`src/rtl/pokey_timer_ctrl_if.sv`:
```
// Strobe/borrow bundle between the POKEY timer sequencer and its four 8-bit divider chains.
// The master side owns the register inputs and borrows; the slave side produces the strobes.
interface pokey_timer_ctrl_if;
  logic [7:0] audctl;
  logic       stimer;
  logic [3:0] bor;
  logic [3:0] cnt_en;
  logic [3:0] ld;
  logic [3:0] tick;
  logic       base_tick;

  modport master (
    output audctl,
    output stimer,
    output bor,
    input  cnt_en,
    input  ld,
    input  tick,
    input  base_tick
  );

  modport slave (
    input  audctl,
    input  stimer,
    input  bor,
    output cnt_en,
    output ld,
    output tick,
    output base_tick
  );
endinterface

```
`src/rtl/pokey_timer_ctrl.sv`:
```
// POKEY timer sequencer: base-clock prescaler, AUDCTL clock routing and 16-bit linking, STIMER restart.
// Define TIMER_CTRL_FASTCLK_EN to let audctl[6]/audctl[5] clock channels 1/3 every machine cycle.
module pokey_timer_ctrl #(
  parameter int PRESCALE64 = 28,
  parameter int PRESCALE15 = 114
) (
  input  logic               clk,
  input  logic               rst,
  pokey_timer_ctrl_if.slave  bus
);
  localparam int PMAX = (PRESCALE15 > PRESCALE64) ? PRESCALE15 : PRESCALE64;
  localparam int PW   = (PMAX > 2) ? $clog2(PMAX) : 1;
  localparam logic [PW-1:0] TERM64 = PW'(PRESCALE64 - 1);
  localparam logic [PW-1:0] TERM15 = PW'(PRESCALE15 - 1);

  logic [PW-1:0] presc_reg, presc_next;
  logic          sel15_reg, sel15_next;
  logic          base_reg, base_next;
  logic [3:0]    cnt_en_reg, cnt_en_next;
  logic [3:0]    ld_reg, ld_next;
  logic [3:0]    tick_reg, tick_next;

  logic          presc_wrap;
  logic [3:0]    vbor;
  logic [3:0]    src;
  logic [3:0]    reload;
  logic [1:0]    link;

  // The active period is latched at each wrap, so a mode change waits for the current period to end.
  assign presc_wrap = (presc_reg == (sel15_reg ? TERM15 : TERM64));
  assign vbor       = bus.bor & cnt_en_reg;
  assign link       = {bus.audctl[3], bus.audctl[4]};

`ifdef TIMER_CTRL_FASTCLK_EN
  logic unused_audctl;
  assign unused_audctl = ^{bus.audctl[7], bus.audctl[2:1]};
`else
  logic unused_audctl;
  assign unused_audctl = ^{bus.audctl[7:5], bus.audctl[2:1]};
`endif

  genvar gi;
  generate
    for (gi = 0; gi < 2; gi++) begin : g_pair
      localparam int LO = 2 * gi;
      localparam int HI = 2 * gi + 1;
`ifdef TIMER_CTRL_FASTCLK_EN
      // Pair 0 (channel 1) uses audctl[6], pair 1 (channel 3) uses audctl[5].
      assign src[LO] = bus.audctl[6 - gi] | presc_wrap;
`else
      assign src[LO] = presc_wrap;
`endif
      // A linked high channel counts low-channel borrows; its borrow reloads the whole pair.
      assign src[HI]    = link[gi] ? vbor[LO] : presc_wrap;
      assign reload[LO] = link[gi] ? vbor[HI] : vbor[LO];
      assign reload[HI] = vbor[HI];
    end
  endgenerate

  always_comb begin
    presc_next  = presc_wrap ? '0 : presc_reg + PW'(1);
    sel15_next  = presc_wrap ? bus.audctl[0] : sel15_reg;
    base_next   = presc_wrap;
    ld_next     = reload;
    tick_next   = vbor;
    cnt_en_next = src & ~reload;
    if (bus.stimer) begin
      presc_next  = '0;
      sel15_next  = bus.audctl[0];
      base_next   = 1'b0;
      ld_next     = 4'b1111;
      tick_next   = 4'b0000;
      cnt_en_next = 4'b0000;
    end
  end

  always_ff @(posedge clk or posedge rst) begin
    if (rst) begin
      presc_reg  <= '0;
      sel15_reg  <= 1'b0;
      base_reg   <= 1'b0;
      cnt_en_reg <= 4'b0000;
      ld_reg     <= 4'b0000;
      tick_reg   <= 4'b0000;
    end else begin
      presc_reg  <= presc_next;
      sel15_reg  <= sel15_next;
      base_reg   <= base_next;
      cnt_en_reg <= cnt_en_next;
      ld_reg     <= ld_next;
      tick_reg   <= tick_next;
    end
  end

  assign bus.cnt_en    = cnt_en_reg;
  assign bus.ld        = ld_reg;
  assign bus.tick      = tick_reg;
  assign bus.base_tick = base_reg;

  // A chain must never be asked to load and decrement in the same cycle.
  assert property (@(posedge clk) disable iff (rst) (cnt_en_reg & ld_reg) == 4'b0000);
endmodule

```
`src/flat_wrapper.sv`:
```
// flat-port wrapper written by rule: the top's interface ports become plain ports
module pokey_timer_ctrl_flat 
#(
  parameter int PRESCALE64 = 28,
  parameter int PRESCALE15 = 114
)
  (clk, rst, bus_audctl, bus_stimer, bus_bor, bus_cnt_en, bus_ld, bus_tick, bus_base_tick);
  pokey_timer_ctrl_if bus_i ();
  input  logic clk;
  input  logic rst;
  input wire logic [$bits(bus_i.audctl)-1:0] bus_audctl;
  input wire logic [$bits(bus_i.stimer)-1:0] bus_stimer;
  input wire logic [$bits(bus_i.bor)-1:0] bus_bor;
  output wire logic [$bits(bus_i.cnt_en)-1:0] bus_cnt_en;
  output wire logic [$bits(bus_i.ld)-1:0] bus_ld;
  output wire logic [$bits(bus_i.tick)-1:0] bus_tick;
  output wire logic [$bits(bus_i.base_tick)-1:0] bus_base_tick;
  assign bus_i.audctl = bus_audctl;
  assign bus_i.stimer = bus_stimer;
  assign bus_i.bor = bus_bor;
  assign bus_cnt_en = bus_i.cnt_en;
  assign bus_ld = bus_i.ld;
  assign bus_tick = bus_i.tick;
  assign bus_base_tick = bus_i.base_tick;
  pokey_timer_ctrl #(.PRESCALE64(PRESCALE64), .PRESCALE15(PRESCALE15)) u_core (.clk(clk), .rst(rst), .bus(bus_i));
endmodule
```
`config.mk`:
```
export PLATFORM = asap7
export DESIGN_NAME = pokey_timer_ctrl_flat
export DESIGN_NICKNAME = d
export VERILOG_FILES = /design/src/rtl/pokey_timer_ctrl_if.sv /design/src/rtl/pokey_timer_ctrl.sv /design/src/flat_wrapper.sv
export SDC_FILE = /design/constraint.sdc
export NUM_CORES = 1
export LEC_CHECK = 0
export ABC_CLOCK_PERIOD_IN_PS = 640
export BUFFER_PORTS_ARGS = -buffer_cell BUFx2_ASAP7_75t_R
export CORE_MARGIN = 1
export CORE_UTILIZATION = 44
export CORNER = WC
export DETAILED_ROUTE_END_ITERATION = 8
export GPL_ROUTABILITY_DRIVEN = 0
export PLACE_DENSITY = 0.68
export SYNTH_ARGS = -nofsm -noshare
export SYNTH_HDL_FRONTEND = slang
export SYNTH_SLANG_ARGS = --single-unit
export TNS_END_PERCENT = 100
```
`constraint.sdc`:
```
# times in ps, capacitances in fF
create_clock -name clk -period 640 [get_ports clk]
set_input_delay 64 -clock clk [delete_from_list [all_inputs] [get_ports clk]]
set_output_delay 64 -clock clk [all_outputs]
set_load 3 [all_outputs]
```
==> results of run 1 <==
[stage by stage]
step	area, um2	utilization
after detailed placement	18.2	0.554
after CTS	18.4	0.563
after global placement	18.2	0.554
after floorplan	15.8	-
final	18.4	0.563
after global routing	18.4	0.563
[path summary, 6_finish.rpt]
| check | endpoint | slack, ps | cells after the start |
|---|---|---|---|
| worst max-delay path | u_core.presc_reg[2] | 254 | 4 |
| worst min-delay path | u_core.bus.tick[0] | 15 | 2 |
| worst min register to register | u_core.bus.tick[2] | 98 | 2 |
| worst max register to register | u_core.presc_reg[2] | 254 | 4 |
| min in group asynchronous | u_core.bus.tick[1] | 57 | 2 |
| max in group asynchronous | u_core.presc_reg[2] | 529 | 2 |
[layout make-up]
| class | instances | area share |
|---|---|---|
| clock buffers | 4 | 0.0158 |
| inverters | 21 | 0.0498 |
| multi-input cells | 52 | 0.300 |
| flip-flops and latches | 21 | 0.432 |
| well taps | 42 | 0.0664 |
| tie cells | 21 | 0.0498 |
| repair buffers | 22 | 0.0870 |
[synthesized netlist by cell type (all sizes together) (3+ instances only)]
cell,instances
INV,21
BUF,6
OR2,3
AO21,4
DFFASRHQN,21
AND3,11
OR3,7
NAND2,4
AND4,4
NOR2,4
[layer usage]
metal,up-vias,part of all wire
M1,385,-
M2,542,0.37
M3,46,0.51
M4,17,0.068
M5,0,0.045
M6,0,0
M7,-,0
[power breakdown]
part	internal (mW)	switching [mW]	total (mW)
Sequential	0.0196	0.000957	0.0206
Combinational	0.00238	0.00380	0.00629
Clock	0.00496	0.00865	0.0136
[kinds of logic (layout without fill, tap and decap cells)]
family	count (synthesis)	count (layout)	share of synthesized area
xor gates and xnor gates	1	1	0.0108
DFF	21	21	0.534
and+or+nand+nor	38	38	0.243
AOI/OAI and AO/OA	13	13	0.117
buffers and inverters	27	47	0.0920
other	1	21	0.00294
==> flow_metrics.py, run 1 <==
metrics = {
    "run_status": {
        "outcome": "complete, no violations",
    },
    "detailed_routing": {
        "ant_nets": 0,
        "dr.pass1.iters": 1,
        "route.m3.wl_um": 114,
        "wl_m4_um": 15,
        "first_iter_violations": 0,
        "wl_m2_um": 82,
        "vias_per_cell": 5.41,
        "dr_total_vias": 990,
        "avgRoutedWirePerCell_um": 1.21,
        "drt_drc_violations_left": 0,
        "drt-total-wl_um": 222,
    },
    "critical_path": {
        "crit_type": "register to register",
        "startpoint": "u_core.sel15_reg",
        "cp_slowest_cell": "DFFASRHQNx1",
        "slowest_delay_ps": 132,
        "worst_setup_path_end_kind": "register",
        "r2r-start": "u_core.sel15_reg",
        "required_ps": 682,
        "worst-path-buf-inv": 1,
        "start_kind": "register",
        "arrival_ps": 428,
        "cp_top_family": "flip-flops",
        "crit_chain": "INVx1, OR3x1, AO221x1, AND4x2",
        "crit_path_max_fanout": 7,
    },
    "sta": {
        "maxSlewViolCount": 0,
        "hold_violations": 0,
        "fmax_mhz": 2590,
        "maxSlewHeadroom": 0.169,
        "worst_hold_slack_ps": 14.7,
        "post-route-period-util": 0.603,
        "setup_viol": 0,
        "rsz0062_at_grt": "no",
        "finalSetupTns_ps": 0,
        "worst_pin_slew_ps": 266,
        "period_needed_ps": 386,
        "worst_slack_ps": 254,
        "skew_ps": 6.05,
    },
    "pwr": {
        "peakVddDrop_mv": 1.83,
        "p_leak_nw": 161,
        "pwr_density_cell_nw_per_um2": 2200,
        "total_power_mw": 0.0405,
    },
    "synthesis": {
        "synth.distinct_cells": 24,
        "synth_area_leaders": "DFFASRHQNx1 53%, AND3x1 6.5%, INVx1 6.2%",
        "yosysSeqAreaShare": 0.534,
        "syn_area_per_cell_um2": 0.148,
        "ys_warn_count": 1,
        "synth_seq_cells": 21,
        "synth_top_area_share": 0.534,
        "synth_top_area_cell": "DFFASRHQNx1",
        "synthArstFlopShare": 1.00,
        "synth_area_um2": 14.9,
        "synth_top_flop_cell": "DFFASRHQNx1",
        "synth_cells": 101,
    },
    "clock_network": {
        "clk_pin_slew_ps": 53,
        "clk_latency_ps": 68,
        "cts-root-buf": "BUFx2",
        "cts_hold_buf": 0,
        "cts_tree": "done",
        "post_cts_resized": 0,
        "cts-htree-levels": 1,
        "postCtsSetupBuffers": 0,
        "numCtsBuffers": 3,
        "cts.sinks": 21,
        "clock_path_buffers": 2,
    },
    "grt": {
        "grtUsageTotal": 0.0473,
        "use_m4": 0.0167,
        "grt_pass1_wl_um": 376,
        "m2_usage": 0.0954,
        "grt_pass1_vias": 953,
        "gr-total-overflow": 0,
        "busiest_layer": "M3",
        "grt_max_degree": 22,
        "grtUsagem3": 0.0996,
    },
    "cells_and_area": {
        "ff_latch_area_um2": 7.96,
        "final_cell_count_no_fill": 183,
        "fillers": 186,
        "nets": 157,
        "syn_to_final_growth_pct": 23.8,
        "layout_common_cells": "26 x BUFx2, 21 x INVx1, 21 x DFFASRHQNx1, 21 x TIEHIx1, 11 x AND3x1",
        "antenna_cells": 0,
        "largest_reg_flops": 7,
        "multi_input_area_um2": 5.53,
        "final_common_cell": "BUFx2",
        "drive_above_1_share": 0.284,
    },
    "placed_design": {
        "place_inst": 179,
        "port_buffers": 22,
        "dp_hpwl_um": 174,
        "place_ws_ps": 261,
    },
    "die": {
        "start_util": 0.455,
        "chipHeight_um": 7.82,
        "fp.dieW_um": 7.82,
        "floorplan.rows": 21,
        "core_area_um2": 32.8,
        "io_pins": 28,
        "die_area_um2": 61.1,
    },
    "run": {
        "maxCapViolCount": 0,
    },
    "worst_hold_path": {
        "hold_path_class": "input port to register",
        "holdCritStartpoint": "bus_bor[0]",
    },
}
Power figures use the tool's default switching activity.
==> run 2: changes to the inputs <==
--- a/config.mk
+++ b/config.mk
@@ -5,14 +5,14 @@
 export SDC_FILE = /design/constraint.sdc
 export NUM_CORES = 1
 export LEC_CHECK = 0
-export ABC_CLOCK_PERIOD_IN_PS = 640
+export ABC_CLOCK_PERIOD_IN_PS = 340
 export BUFFER_PORTS_ARGS = -buffer_cell BUFx2_ASAP7_75t_R
 export CORE_MARGIN = 1
 export CORE_UTILIZATION = 44
 export CORNER = WC
 export DETAILED_ROUTE_END_ITERATION = 8
 export GPL_ROUTABILITY_DRIVEN = 0
-export PLACE_DENSITY = 0.68
+export PLACE_DENSITY = 0.7
 export SYNTH_ARGS = -nofsm -noshare
 export SYNTH_HDL_FRONTEND = slang
 export SYNTH_SLANG_ARGS = --single-unit
==> constraint.sdc (replaced) <==
# times in ps, capacitances in fF
create_clock -name clk -period 340 [get_ports clk]
set_input_delay 34 -clock clk [delete_from_list [all_inputs] [get_ports clk]]
set_output_delay 34 -clock clk [all_outputs]
set_load 3 [all_outputs]
==> run 2 against run 1 <==
Compared with the run above: the flow now finishes with violations (negative setup slack); maximum frequency increased by 12%; flip-flop and latch count stayed put; total power rose by 96%; die area is the same; clock skew grew 0.24 ps; sequential power rose by 85%; cell count is 13% higher; utilization up 5.4 points; sequential share of layout area shrank 3.8 points; largest power group unchanged; highest routed layer unchanged.
==> flow_metrics.py, run 2 (synthesis gave the netlist of run 1 again) <==
metrics = {
    "cells_and_area": {
        "multi_input_area_um2": 5.54,
        "final_common_cell": "BUFx2",
        "fillers": 166,
        "stdcell_area_um2": 20.2,
        "drive_above_1_share": 0.396,
        "final_cell_count_no_fill": 206,
        "nets": 180,
        "layout_common_cells": "45 x BUFx2, 21 x DFFASRHQNx1, 21 x TIEHIx1",
        "ff_latch_area_um2": 7.96,
        "syn_to_final_growth_pct": 35.6,
        "antenna_cells": 0,
        "largest_reg_flops": 7,
        "final_util": 0.617,
    },
    "sta": {
        "period_needed_ps": 345,
        "skew_ps": 6.29,
        "maxSlewHeadroom": 0.550,
        "rsz0062_at_grt": "yes",
        "setup_viol": 1,
        "worst_pin_slew_ps": 144,
        "fmax_mhz": 2900,
        "post-route-period-util": 1.02,
        "worst_hold_slack_ps": 4.33,
        "maxSlewViolCount": 0,
        "hold_violations": 0,
        "finalSetupTns_ps": -5.39,
        "worst_slack_ps": -5.39,
    },
    "clock_network": {
        "cts-htree-levels": 1,
        "cts.sinks": 21,
        "clk_latency_ps": 69,
        "cts_tree": "done",
        "clk_pin_slew_ps": 53,
        "clock_path_buffers": 2,
        "numCtsBuffers": 3,
        "cts-root-buf": "BUFx2",
    },
    "critical_path": {
        "required_ps": 383,
        "ff2ff_path_depth": 4,
        "crit_path_max_fanout": 4,
        "crit_type": "register to register",
        "worst_setup_path_end_kind": "register",
        "start_kind": "register",
        "arrival_ps": 388,
    },
    "placed_design": {
        "place_inst": 195,
        "dp_hpwl_um": 196,
        "port_buffers": 22,
        "placed_area_um2": 19.3,
    },
    "detailed_routing": {
        "dr.pass1.iters": 4,
        "first_iter_violations": 6,
        "dr_total_vias": 1035,
        "route.m3.wl_um": 129,
        "drt_drc_violations_left": 0,
        "wl_m4_um": 17,
        "vias_per_cell": 5.02,
        "wl_m2_um": 91,
        "ant_nets": 0,
        "drt-total-wl_um": 253,
        "avgRoutedWirePerCell_um": 1.23,
    },
    "run": {
        "maxCapViolCount": 0,
    },
    "die": {
        "die_area_um2": 61.1,
        "io_pins": 28,
        "chipHeight_um": 7.82,
        "fp.dieW_um": 7.82,
        "floorplan.rows": 21,
        "core_area_um2": 32.8,
        "start_util": 0.455,
    },
    "grt": {
        "grt_pass1_vias": 1032,
        "grt_max_degree": 14,
        "grtUsageTotal": 0.0551,
        "gr-total-overflow": 0,
        "grt_pass1_wl_um": 427,
    },
    "pwr": {
        "pwr_density_cell_nw_per_um2": 3940,
        "sw_frac_of_total": 0.330,
        "p_comb_frac": 0.198,
        "p_leak_nw": 192,
        "peakVddDrop_mv": 2.71,
        "p_seq_frac": 0.478,
        "p_sw_mw": 0.0262,
        "pwr-share-clk": 0.324,
        "p_int_mw": 0.0532,
    },
    "worst_hold_path": {
        "hold_depth": 3,
        "hold_path_class": "input port to register",
    },
    "run_status": {
        "violations": "negative setup slack",
        "outcome": "complete, but fails checks",
    },
}
run 2: cell type report:
type,count,area share
Sequential cell,21,0.394
Multi-Input combinational cell,52,0.274
Timing Repair Buffer,45,0.165
Tap cell,42,0.0606
Inverter,21,0.0462
Tie cell,21,0.0455
Clock buffer,4,0.0144
run 2: critical path, stage by stage, from the launching register on:
cell and delay [ps]:
DFFASRHQNx1 123, OR4x2 81, OR2x2 46, NAND2x1 18, AND4x2 51
run 2: per-stage QoR:
step                worst slack (ps)  power (mW)
global placement                4.34      0.0533
global route                   -15.9      0.0830
floorplan                      -10.9      0.0487
finish                         -5.39      0.0796
CTS                            -7.73      0.0796
detailed placement            -0.355      0.0535
run 2: power groups by stage:
stage | logic [mW] | clock network, mW | registers (mW)
floorplan | 0.00892 | 0 | 0.0398
global placement | 0.0141 | 0 | 0.0392
detailed placement | 0.0143 | 0 | 0.0392
CTS | 0.0151 | 0.0265 | 0.0380
global route | 0.0166 | 0.0282 | 0.0382
finish | 0.0158 | 0.0258 | 0.0381
run 2: worst paths after layout:
path / startpoint / end / slack (ps)
min in group asynchronous: rst / u_core.bus.tick[1] / 14
min reg2reg: u_core.bus.cnt_en[2] / u_core.bus.tick[2] / 98
max: u_core.presc_reg[1] / u_core.presc_reg[5] / -5
min: bus_stimer / u_core.presc_reg[6] / 4
max in group asynchronous: rst / u_core.presc_reg[2] / 214
max reg2reg: u_core.presc_reg[1] / u_core.presc_reg[5] / -5
run 2: what timing repair did:
| action | in CTS | in global routing |
|---|---|---|
| hold buffers | 5 | 1 |
| setup buffers | 0 | 1 |
| gates resized for setup | 1 | 4 |
| hold endpoints to repair | 16 | 1 |
| setup endpoints to repair | 3 | 9 |
| pin swaps | 2 | 5 |
run 2: per-layer routing:
layer,GRT usage,part of all wire
M5,0.0288,0.059
M2,0.115,0.36
M3,0.113,0.51
M4,0.0153,0.067
M6,0,0
M7,0,0
